File: src/rtl/mem_access_stage.sv
// MEM stage: issues loads/stores to a variable-latency data memory,
// stalls upstream while an access is outstanding, registers MEM/WB outputs.
module mem_access_stage #(
    parameter int ADDR_W     = 32,
    parameter int DATA_W     = 32,
    parameter int REG_ADDR_W = 5,
    parameter int TIMEOUT    = 255
) (
    input  logic                  clk,
    input  logic                  rst,
    input  logic [ADDR_W-1:0]     pc_mem,
    input  logic                  registerWriteEnable_i,
    input  logic                  dataWriteEnable_i,
    input  logic                  regSelect_i,
    input  logic [DATA_W-1:0]     dataB_i,
    input  logic [REG_ADDR_W-1:0] rd_i,
    input  logic [DATA_W-1:0]     aluOut_i,
    output logic                  stall_o,
    output logic                  mem_req,
    output logic                  mem_we,
    output logic [ADDR_W-1:0]     mem_addr,
    output logic [DATA_W-1:0]     mem_wdata,
    input  logic                  mem_ready,
    input  logic                  mem_rvalid,
    input  logic [DATA_W-1:0]     mem_rdata,
    output logic [ADDR_W-1:0]     pc_wb,
    output logic                  registerWriteEnable_wb,
    output logic [REG_ADDR_W-1:0] rd_wb,
    output logic [DATA_W-1:0]     wbData_o,
    output logic                  mem_err_o
);

    localparam int CNT_W = $clog2(TIMEOUT + 1);

    typedef enum logic [1:0] {
        IDLE,
        REQ,
        RESP
    } state_t;

    state_t                state;
    logic [CNT_W-1:0]      cnt;
    logic [ADDR_W-1:0]     cap_addr;
    logic [DATA_W-1:0]     cap_wdata;
    logic [REG_ADDR_W-1:0] cap_rd;
    logic [ADDR_W-1:0]     cap_pc;
    logic                  cap_rwe;
    logic                  cap_store;

    logic is_store;
    logic is_load;
    logic is_mem;
    logic timeout;
    logic store_done;
    logic load_done;

    assign is_store   = dataWriteEnable_i;
    assign is_load    = regSelect_i & ~dataWriteEnable_i;
    assign is_mem     = is_store | is_load;
    // Fires in the TIMEOUT-th cycle spent in REQ+RESP; completion wins.
    assign timeout    = (state != IDLE) && (cnt == CNT_W'(TIMEOUT - 1));
    assign store_done = (state == REQ) && cap_store && mem_ready;
    assign load_done  = (state == RESP) && mem_rvalid;

    assign mem_req   = (state == REQ);
    assign mem_we    = cap_store;
    assign mem_addr  = cap_addr;
    assign mem_wdata = cap_wdata;

    always_comb begin
        stall_o = 1'b0;
        unique case (state)
            IDLE:    stall_o = is_mem;
            REQ:     stall_o = !(store_done || timeout);
            RESP:    stall_o = !(load_done || timeout);
            default: stall_o = 1'b0;
        endcase
    end

    always_ff @(posedge clk or negedge rst) begin
        if (!rst) begin
            state                  <= IDLE;
            cnt                    <= '0;
            cap_addr               <= '0;
            cap_wdata              <= '0;
            cap_rd                 <= '0;
            cap_pc                 <= '0;
            cap_rwe                <= 1'b0;
            cap_store              <= 1'b0;
            pc_wb                  <= '0;
            registerWriteEnable_wb <= 1'b0;
            rd_wb                  <= '0;
            wbData_o               <= '0;
            mem_err_o              <= 1'b0;
        end else begin
            if (state != IDLE && cnt != CNT_W'(TIMEOUT))
                cnt <= cnt + 1'b1;
            unique case (state)
                IDLE: begin
                    if (is_mem) begin
                        cap_addr               <= aluOut_i;
                        cap_wdata              <= dataB_i;
                        cap_rd                 <= rd_i;
                        cap_pc                 <= pc_mem;
                        cap_rwe                <= registerWriteEnable_i;
                        cap_store              <= is_store;
                        cnt                    <= '0;
                        registerWriteEnable_wb <= 1'b0;
                        rd_wb                  <= '0;
                        state                  <= REQ;
                    end else begin
                        pc_wb                  <= pc_mem;
                        registerWriteEnable_wb <= registerWriteEnable_i;
                        rd_wb                  <= rd_i;
                        wbData_o               <= aluOut_i;
                    end
                end
                REQ: begin
                    registerWriteEnable_wb <= 1'b0;
                    rd_wb                  <= '0;
                    if (store_done) begin
                        pc_wb    <= cap_pc;
                        wbData_o <= cap_addr;
                        state    <= IDLE;
                    end else if (timeout) begin
                        pc_wb     <= cap_pc;
                        wbData_o  <= '0;
                        mem_err_o <= 1'b1;
                        state     <= IDLE;
                    end else if (mem_ready) begin
                        state <= RESP;
                    end
                end
                RESP: begin
                    if (load_done) begin
                        pc_wb                  <= cap_pc;
                        registerWriteEnable_wb <= cap_rwe;
                        rd_wb                  <= cap_rd;
                        wbData_o               <= mem_rdata;
                        state                  <= IDLE;
                    end else if (timeout) begin
                        registerWriteEnable_wb <= 1'b0;
                        rd_wb                  <= '0;
                        pc_wb                  <= cap_pc;
                        wbData_o               <= '0;
                        mem_err_o              <= 1'b1;
                        state                  <= IDLE;
                    end else begin
                        registerWriteEnable_wb <= 1'b0;
                        rd_wb                  <= '0;
                    end
                end
                default: state <= IDLE;
            endcase
        end
    end

endmodule
File: config.mk
export PLATFORM = asap7
export DESIGN_NAME = mem_access_stage
export DESIGN_NICKNAME = d
export VERILOG_FILES = /design/src/rtl/mem_access_stage.sv
export SDC_FILE = /design/constraint.sdc
export NUM_CORES = 1
export LEC_CHECK = 0
export BUFFER_PORTS_ARGS = -buffer_cell BUFx3_ASAP7_75t_R
export CAP_MARGIN = 5
export CORE_ASPECT_RATIO = 0.6
export CORE_MARGIN = 0.5
export CORE_UTILIZATION = 48
export CORNER = BC
export DETAILED_ROUTE_END_ITERATION = 10
export PLACE_DENSITY = 0.75
export SYNTH_ARGS = -nofsm -noshare
export SYNTH_HDL_FRONTEND = slang
export SYNTH_SLANG_ARGS = --single-unit
File: constraint.sdc
# times in ps, capacitances in fF
create_clock -name clk -period 260 [get_ports clk]
set_input_delay 78 -clock clk [delete_from_list [all_inputs] [get_ports clk]]
set_output_delay 78 -clock clk [all_outputs]
set_load 10 [all_outputs]
# Word-level counts from Yosys, hierarchy flattened
# Index checks and enable logic that the tools add are counted.
# W data, S select, Z words.
# word_totals
ram_bits,0
n_memories,0
romBits,0
elab_cells,75
latchBits,0
in_bits,140
regBits,184
# op_classes
magnitude_cmp,0
eq_ne,10
n_bitwise,3
addsub,1
n_reduce_logical,17
mul,0
div,0
n_shift,0
muxes,31
# ops
cell,n
$mux W32,8
$pmux W32 S3,2
$mux W8,3
$pmux W5 S3,1
$mux W2,6
$mux W5,2
$add A8 B1 Y8 const B,1
$eq A8 B8 Y1 const B,1
$ne A2 B2 Y1 const B,4
$ne A8 B8 Y1 const B,1
$pmux W1 S3,2
$pmux W2 S3,1
$reduce_and A3 Y1,2
$logic_and A1 B1 Y1,5
$mux W1,5
$ne A4 B1 Y1 const B,1
$reduce_and A2 Y1,2
$reduce_bool A2 Y1,2
$ne A3 B3 Y1 const B,1
$reduce_bool A3 Y1,1
$eq A2 B1 Y1 const B,1
$eq A2 B2 Y1 const B,1
$logic_not A1 Y1,2
$logic_not A2 Y1,1
other kinds (5),6

# Depth between registers and ports, before layout
# Gate-level depths: netlist of the first run.
# logic_depth
depth_word,6
depth_mapped,8

# Worst setup path before layout of the first run
# Ideal clock, no wire load.
# synth_timing
path_kind,input to output
start,in dataWriteEnable_i
end,out stall_o
setup_slack_ps,-6.0
path_stages,5
t_arrival_ps,188.0
path_cell_list,NOR2x1 NOR2x1 BUFx2 BUFx2 OR2x2
# synth_via
elab_chain_cells,4
# synth_rtl
element,line_no,rtl
from (decl),13,"input logic dataWriteEnable_i,"
$not A1 Y1,58,assign is_load = regSelect_i & ~dataWriteEnable_i;
$and A1 B1 Y1,58,
$or A1 B1 Y1 (*),59,assign is_mem = is_store | is_load;
$pmux W1 S3 (*),72,unique case (state)
to (decl),18,"output logic stall_o,"
# Every way passes the cells marked *; elsewhere a longest branch is shown, timed or not.

# Worst setup path in the final report of the first run
# layout_timing
start,reg cnt[5]
end,out stall_o
# layout_via
elab_chain_cells,5
word_cells_on_any_way,7
classes_between,1 x eq/ne; 1 x mux; 5 x reduce/logical
# layout_rtl
element,line_no,rtl
from (decl),42,logic [CNT_W-1:0] cnt;
from (signal assigned),97,cnt <= cnt + 1'b1;
$eq A8 B8 Y1 (*),61,assign timeout = (state != IDLE) && (cnt == CNT_W'(TIMEOUT - 1));
$logic_and A1 B1 Y1 (*),61,
$logic_or A1 B1 Y1 (on tied branches),"75, 74",
$logic_not A1 Y1 (on tied branches),"75, 74",
$pmux W1 S3 (*),72,
# Marked as above.

==> results of run 1 <==
==> worst paths after layout <==
| kind | from | endpoint | slack (ps) |
|---|---|---|---|
| max | cnt[5] | stall_o | -41 |
| min | rst | mem_addr[19] | 20 |
| max reg2reg | state[1] | mem_wdata[23] | 26 |
| min reg2reg | wbData_o[9] | wbData_o[9] | 38 |
| max in group asynchronous | rst | mem_addr[6] | 155 |
| min in group clk | dataWriteEnable_i | mem_we | 27 |
==> layout make-up <==
class / instances / area [um2]
Multi-Input combinational cell: 381 / 41.9
Clock buffer: 24 / 4.56
Clock inverter: 8 / 0.700
Tap cell: 92 / 2.68
Timing Repair Buffer: 314 / 28.5
Fill cell: 1358 / 92.9
Tie cell: 184 / 8.05
Sequential cell: 184 / 69.8
Inverter: 241 / 10.5
==> repair_timing <==
action / CTS / global route
pin swaps: 4 / 0
gates resized for setup: 5 / 1
setup buffers: 2 / 1
setup endpoints to repair: 2 / 2
==> worst max-delay path: stages, from the launching register on <==
cell,delay [ps]
DFFASRHQNx1,43
OR4x2,34
OR5x1,29
OA21x2,19
OR2x6,19
BUFx12f,14
==> cell families after synthesis <==
family / after synthesis / synth area share, %
XOR/XNOR: 1 / 0.127
buffers and inverters: 294 / 11.8
AND/OR/NAND/NOR: 153 / 10.9
AO/OA/AOI/OAI: 227 / 22.0
flip-flops: 184 / 55.2
other: 1 / 0.0346
==> where the power goes <==
group	switching, mW	internal, mW	total, mW
Sequential	0.242	1.73	1.97
Combinational	2.62	1.54	4.16
Clock	0.408	0.503	0.911
==> sequential cells by signal (all words and copies together) (netlist names) <==
name                    count
cap_rwe                     1
mem_addr                   32
mem_err_o                   1
rd_wb                       5
cap_pc                     32
cap_rd                      5
cnt                         8
mem_we                      1
state                       2
wbData_o                   32
mem_wdata                  32
pc_wb                      32
registerWriteEnable_wb      1
==> per-layer routing <==
layer	share of wire [%]	up-vias
M7	0	-
M6	0	0
M5	3.3	0
M4	17	159
M3	43	851
M2	37	5303
M1	-	3517
==> synthesized netlist by cell type (all sizes together) <==
library cell	count	share of area, %
INV	241	8.3
AND3	6	0.42
BUF	53	3.4
OA21	10	0.81
OR4	3	0.25
AOI21	1	0.092
OAI22	34	3.9
OR2	6	0.44
AO222	32	4.4
DFFASRHQN	184	55
AND2	101	7.0
AND5	1	0.092
AO21	114	7.9
AOI211	1	0.14
TIEHI	1	0.035
OA222	32	4.4
NOR2	18	1.2
XOR2	1	0.13
OR5	2	0.18
OR3	3	0.21
NAND2	13	0.99
OAI21	2	0.18
OA22	1	0.12
==> results.toml, run 1 <==
[cells_and_area]
stdcell_count = 1428
layout_common_cells = "BUFx3, INVx1, DFFASRHQNx1, TIEHIx1, AO21x1"
syn_to_final_growth_pct = 31.9
fin_nets = 1463
drive_gt1_share_pct = 40.0
antenna_cells = 0
fin_util_pct = 64.2
final_common_cell = "BUFx3"
fin_area_um2 = 167

[clock_network]
hold_buffers = 0
root_buffer = "BUFx4"
cts_tree = "built"
clock-sinks = 184
htree_levels = 4
cts_buffers = 17
clk_pin_slew_ps = 13
clock_latency_ps = 64
cts_buffer_depth = 2

[power_and_ir_drop]
power_density_nw_per_um2 = 42300
max-vdd-ir-drop_uv = 14400
power_mw = 7.04
leakage_nw = 79.6

[placement]
place_ws_ps = 10.1
dp_hpwl_um = 2160
port_buffers = 277
dpl.cell_count = 1393
place.gp.congestion = 0.581
placed_cell_area_um2 = 161

[synthesis]
netlist_area_um2 = 126
ys_seq_area_share_pct = 55.2
synth_area_per_cell_um2 = 0.147
synth_cell_types = 29
yosysWarningCount = 1
synthCells = 860
ys_seq_elements = 184

[detailed_routing]
wl_m2_um = 1080
drcViolationCount = 0
drt-initial-drc-count = 166
drt-pass1-iter-count = 4
vias = 9830
post_drt_wl_per_cell_um = 2.07
viasPerCell = 6.88
dr_wl_m3_um = 1280
routed_wirelength_um = 2960
ant_nets = 0
dr_wl_m4_um = 502

[outcome]
status = "complete, but fails checks"
violations = "negative setup slack"

[global_routing]
grt_max_degree = 57
grt.m3_usage_pct = 21.1
use_m4_pct = 5.77
grt_overflow = 0
top_usage_layer = "M2"
grt_pass1_vias = 9161
grt_pass1_wl_um = 4610
grt_usage_pct = 12.3
m2_usage_pct = 31.1

[sta]
fin_crit_sh_pct = 116
rsz0062_at_grt = "yes"
finClkSkew_ps = 4.66
setup_viol = 1
hold_viol = 0
drv_slew = 0
max_freq_ghz = 3.32
whs_ps = 20.4
worst_slew_margin_rel_pct = 49.7
worst_pin_slew_ps = 161
period_needed_ps = 301
setup_tns_ps = -41.0
worst_slack_ps = -41.0

[worst_setup_path]
cp-start-kind = "flop"
crit_arrival_ps = 223
ff2ff_path_depth = 6
path_class = "flop to output pin"
path_max_fanout = 2
end_kind = "output pin"
cp.required_ps = 182

[min_path]
hold_path.class = "input pin to async pin"

[die]
die_area_um2 = 298
start_util_pct = 48.7
dieHeight_um = 13.6
dieWidth_um = 21.9
core_area_um2 = 260
top_level_ports = 278
std_cell_rows = 46

[flow_run]
cap_viol_max_count = 0
(Power assumes the default switching activity.)
==> inputs of run 2 (changes only) <==
--- a/config.mk
+++ b/config.mk
@@ -5,14 +5,15 @@
 export SDC_FILE = /design/constraint.sdc
 export NUM_CORES = 1
 export LEC_CHECK = 0
+export ABC_AREA = 1
 export BUFFER_PORTS_ARGS = -buffer_cell BUFx3_ASAP7_75t_R
 export CAP_MARGIN = 5
 export CORE_ASPECT_RATIO = 0.6
 export CORE_MARGIN = 0.5
-export CORE_UTILIZATION = 48
+export CORE_UTILIZATION = 55
 export CORNER = BC
 export DETAILED_ROUTE_END_ITERATION = 10
-export PLACE_DENSITY = 0.75
+export PLACE_DENSITY = 0.83
 export SYNTH_ARGS = -nofsm -noshare
 export SYNTH_HDL_FRONTEND = slang
 export SYNTH_SLANG_ARGS = --single-unit
==> run 2 against run 1 <==
  * The flow still finishes with violations (negative setup slack)
  * Cell area increased by 9.5%
  * Critical path type unchanged
  * Routed wire length increased by 8.9%
  * Largest cell class unchanged
  * Register-to-register slack got worse by 37 ps
==> results.toml, run 2 <==
[worst_setup_path]
path_max_fanout = 5
cp_cell_sequence = "BUFx6f -> INVx4 -> NAND2x2 -> NOR2x2 -> NOR2x2 -> OAI21x1 -> BUFx6f"
ff2ff_path_depth = 9
cp.required_ps = 182
r2r_slack_ps = -12
rr_endpoint = "pc_wb[16]"
cp-start-kind = "flop"
critical_path.top_delay_family = "buffers and inverters"
path_class = "flop to output pin"
worstReg2RegStart = "state[0]"
path_buf_inv = 3
end_kind = "output pin"
crit_arrival_ps = 195
cpPeakStageDelay_ps = 43
cp_slowest_cell = "DFFASRHQNx1"

[synthesis]
ys.flop_type = "DFFASRHQNx1"
synthCells = 1029
netlist_area_um2 = 142
synth_area_per_cell_um2 = 0.138
yosysWarningCount = 1
yosys-top-cells-count = "INVx1, DFFASRHQNx1, AO21x1"
ys_seq_elements = 184
async_flop_share_pct = 100
synth_top_area_share_pct = 49.3
synth_area_leaders = "DFFASRHQNx1, AO21x1, OAI21x1, AND2x2, INVx1"
synth_top_area_cell = "DFFASRHQNx1"
ys_seq_area_share_pct = 49.3
yosysMostFrequentCell = "INVx1"
synth_cell_types = 24

[detailed_routing]
drt-pass1-iter-count = 4
routed_wirelength_um = 3230
ant_nets = 0
post_drt_wl_per_cell_um = 2.02
viasPerCell = 6.81
drcViolationCount = 0
vias = 10900
drt-initial-drc-count = 208

[sta]
rsz0062_at_grt = "yes"
max_freq_ghz = 3.66
finClkSkew_ps = 3.72
worst_pin_slew_ps = 233
fin_crit_sh_pct = 105
worst_slack_ps = -13.4
drv_slew = 0
hold_viol = 0
period_needed_ps = 273
worst_slew_margin_rel_pct = 27.2
whs_ps = 23.5
setup_viol = 29

[die]
core_area_um2 = 251
dieHeight_um = 13.4
die_area_um2 = 292
dieWidth_um = 21.7
start_util_pct = 56.5
top_level_ports = 278
std_cell_rows = 45

[cells_and_area]
syn_to_final_growth_pct = 28.9
ff_latch_area_um2 = 69.8
layout_common_cells = "BUFx3, INVx1, DFFASRHQNx1, TIEHIx1, AO21x1"
drive_gt1_share_pct = 32.9
multi_input_area_um2 = 57.5
fillers = 1322
antenna_cells = 0
stdcell_count = 1596
final_common_cell = "BUFx3"
fin_nets = 1633

[placement]
dp_hpwl_um = 2260
port_buffers = 277
dpl.cell_count = 1545
place.gp.congestion = 0.566

[power_and_ir_drop]
leakage_nw = 92.0
max-vdd-ir-drop_uv = 14900
power_density_nw_per_um2 = 45700

[clock_network]
htree_levels = 4
root_buffer = "BUFx4"
cts_buffers = 17
clock-sinks = 184
cts_tree = "built"
clk_pin_slew_ps = 13
cts_buffer_depth = 2
clock_latency_ps = 63

[global_routing]
grt_pass1_wl_um = 5110
grt_overflow = 0
grt_pass1_vias = 10400
grt_max_degree = 71
grt_usage_pct = 13.7

[min_path]
hold_path.class = "input pin to async pin"

[outcome]
violations = "negative setup slack"
status = "complete, but fails checks"

[flow_run]
cap_viol_max_count = 0
[run 2: where the power goes]
group | leakage (nW) | switching (mW) | internal [mW]
Clock | 5.62 | 0.386 | 0.625
Sequential | 20.9 | 0.178 | 1.81
Combinational | 65.4 | 3.47 | 1.88
Total | 92.0 | 4.04 | 4.31
[run 2: cell type report]
type	instances	area share, %
Clock inverter	2	0.0879
Clock buffer	30	3.20
Sequential cell	184	38.2
Inverter	205	4.99
Timing Repair Buffer	324	16.1
Tap cell	90	1.44
Multi-Input combinational cell	577	31.5
Tie cell	184	4.41
[run 2: worst max-delay path by stage]
stage,startpoint,endpoint,slack [ps],cells past startpoint
2_1_floorplan,mem_ready,stall_o,3,7
3_3_place_gp,mem_ready,wbData_o[12],8,9
3_5_place_dp,mem_ready,wbData_o[16],8,9
4_1_cts,state[0],stall_o,-18,7
5_1_grt,state[1],stall_o,-22,7
6_report,state[1],stall_o,-13,7
[run 2: logic make-up after synthesis]
kind of cell,synth area share (%)
flops,49.3
other cells,0.0309
buf+inv,10.3
simple gates,15.8
compound gates,24.6
xor+xnor,0.113
[run 2: routing by layer]
metal,part of all wire (%),track usage [%],wire (um),vias to the layer above
M1,-,-,-,3940
M2,34,33.5,1090,5732
M3,46,25.4,1480,1028
M4,18,6.20,565,162
M5,3.1,2.75,101,0
M6,0,0,0,0
M7,0,0,0,-
[run 2: timing repair]
item / in CTS / in global routing
pin swaps: 5 / 4
gates resized for setup: 6 / 6
setup buffers: 14 / 5
setup endpoints to repair: 2 / 2
hold buffers: 0 / 0
[run 2: through the flow]
step           utilization, %  instance area, um2  TNS, ps  setup WS (ps)  total power [mW]
2_1_floorplan               -                 150        0           3.43              6.30
3_3_place_gp             69.5                 174        0           8.19              7.18
3_5_place_dp             69.5                 174        0           7.78              7.22
4_1_cts                  72.5                 182    -17.7          -17.7              8.30
5_1_grt                  72.8                 182    -22.3          -22.0              8.57
6_report                 72.8                 182     -231          -13.4              8.34
==> inputs of run 3 (changes only) <==
--- a/config.mk
+++ b/config.mk
@@ -8,12 +8,14 @@
 export ABC_AREA = 1
 export BUFFER_PORTS_ARGS = -buffer_cell BUFx3_ASAP7_75t_R
 export CAP_MARGIN = 5
+export CELL_PAD_IN_SITES_DETAIL_PLACEMENT = 0
+export CELL_PAD_IN_SITES_GLOBAL_PLACEMENT = 1
 export CORE_ASPECT_RATIO = 0.6
 export CORE_MARGIN = 0.5
-export CORE_UTILIZATION = 55
+export CORE_UTILIZATION = 43
 export CORNER = BC
 export DETAILED_ROUTE_END_ITERATION = 10
-export PLACE_DENSITY = 0.83
+export PLACE_DENSITY_LB_ADDON = 0.1
 export SYNTH_ARGS = -nofsm -noshare
 export SYNTH_HDL_FRONTEND = slang
 export SYNTH_SLANG_ARGS = --single-unit
==> run 3 against run 2 <==
  * Non-clock buffer count is 4 higher
  * Worst setup slack got worse by 0.21 ps
  * Final cell count grew 0.94%
  * Utilization shrank 15 points
  * Flip-flop and latch count is the same
  * Critical path type unchanged
  * Hold slack improved by 3.7 ps
  * Critical path depth did not move
  * The flow still finishes with violations (negative setup slack)
==> results.toml, run 3 (same netlist as run 2, synthesis figures left out) <==
[global_routing]
grt_overflow = 0
grt_pass1_wl_um = 5230
grt_usage_pct = 11.4
grt_pass1_vias = 9935
grt_max_degree = 71

[detailed_routing]
drt-initial-drc-count = 312
drt-pass1-iter-count = 3
routed_wirelength_um = 3370
post_drt_wl_per_cell_um = 2.09
ant_nets = 0
vias = 10600
viasPerCell = 6.60
drcViolationCount = 0

[power_and_ir_drop]
switching_share_pct = 47.8
switching_power_mw = 4.10
p_clk_share_pct = 14.1
p_seq_share_pct = 23.2
power_density_nw_per_um2 = 46400
internal-power_mw = 4.47
combPwrFrac_pct = 62.7
leakage_nw = 93.6
max-vdd-ir-drop_uv = 11500

[die]
dieHeight_um = 15.1
die_area_um2 = 368
top_level_ports = 278
core_area_um2 = 322
std_cell_rows = 51
dieWidth_um = 24.4
start_util_pct = 44.0

[sta]
rsz0062_at_grt = "yes"
max_freq_ghz = 3.65
setup_tns_ps = -13.7
worst_slack_ps = -13.7
worst_pin_slew_ps = 153
fin_crit_sh_pct = 105
setup_viol = 1
drv_slew = 0
period_needed_ps = 274
whs_ps = 27.3
hold_viol = 0
worst_slew_margin_rel_pct = 52.3
finClkSkew_ps = 5.07

[worst_setup_path]
crit_arrival_ps = 196
path_class = "flop to output pin"
path_max_fanout = 5
cp-start-kind = "flop"
end_kind = "output pin"
cp.required_ps = 182

[clock_network]
cts_buffers = 17
clk_pin_slew_ps = 13
htree_levels = 4
cts_tree = "built"
clock_latency_ps = 60
clock-sinks = 184
cts_buffer_depth = 2
root_buffer = "BUFx8"

[outcome]
violations = "negative setup slack"
status = "complete, but fails checks"

[cells_and_area]
antenna_cells = 0
syn_to_final_growth_pct = 30.4
layout_common_cells = "BUFx3, INVx1, DFFASRHQNx1, TIEHIx1, AO21x1"
fillers = 1774
fin_area_um2 = 185
fin_util_pct = 57.3
ff_latch_area_um2 = 69.8
final_common_cell = "BUFx3"
drive_gt1_share_pct = 32.8
fin_nets = 1637
multi_input_area_um2 = 57.3

[flow_run]
cap_viol_max_count = 0

[min_path]
hold_path.class = "input pin to flop"

[placement]
port_buffers = 277
dp_hpwl_um = 2450
place.gp.congestion = 0.559
place_ws_ps = 6.63
placed_cell_area_um2 = 176
run 3: cell types whose count changed in the layout (fill, tap and decap cells not counted), sizes merged:
cell  delta
INV      +2
BUF      +1
run 3: power by group through the flow:
stage | Combinational, mW | Clock, mW | Sequential, mW
6_report | 5.37 | 1.21 | 1.98
5_1_grt | 5.57 | 1.26 | 2.00
4_1_cts | 5.39 | 1.23 | 1.99
3_5_place_dp | 5.30 | 0 | 2.02
3_3_place_gp | 5.29 | 0 | 2.02
2_1_floorplan | 4.31 | 0 | 1.99
run 3: repair_timing:
action | in CTS | in global routing
pin swaps | 6 | 3
hold buffers | 0 | 0
setup buffers | 10 | 1
endpoints found under the setup margin | 2 | 2
cloned | 0 | 0
gates resized for setup | 5 | 2
run 3: final timing paths:
path                       startpoint           end  slack [ps]  cells past startpoint
max reg2reg                  state[0]  wbData_o[29]          25                     11
min in group asynchronous         rst    cap_pc[23]          28                      1
max                          state[0]       stall_o         -14                      7
max in group asynchronous         rst  mem_addr[20]         149                      2
min                        dataB_i[0]  mem_wdata[0]          27                      2
min reg2reg                  rd_wb[2]      rd_wb[2]          40                      1
run 3: per-layer routing:
metal / track usage (%) / wire length (um) / up-vias
M1: - / - / 3947
M2: 27.8 / 1330 / 5789
M3: 20.4 / 1500 / 692
M4: 5.37 / 410 / 197
M5: 2.87 / 134 / 0
M6: 0 / 0 / 0
M7: 0 / 0 / -
run 3: stage by stage:
stage                     instances  total power [mW]
after floorplan                1212              6.30
after global placement         1569              7.30
after detailed placement       1569              7.32
after CTS                      1610              8.60
after global routing           1611              8.83
final                          1611              8.56
run 3: layout make-up:
type	instances	share of cell area, %
Clock buffer	27	3.81
Clock inverter	4	0.182
Inverter	205	4.92
Multi-Input combinational cell	577	31.1
Sequential cell	184	37.8
Tap cell	102	1.61
Tie cell	184	4.36
Timing Repair Buffer	328	16.3
run 3: worst max-delay path: stages, from the launching register on:
cell and delay (ps):
DFFASRHQNx1 41, BUFx6f 18, INVx3 7, NAND2x2 7
NOR2x1 11, NOR2x1 14, OAI21x1 14, BUFx6f 18
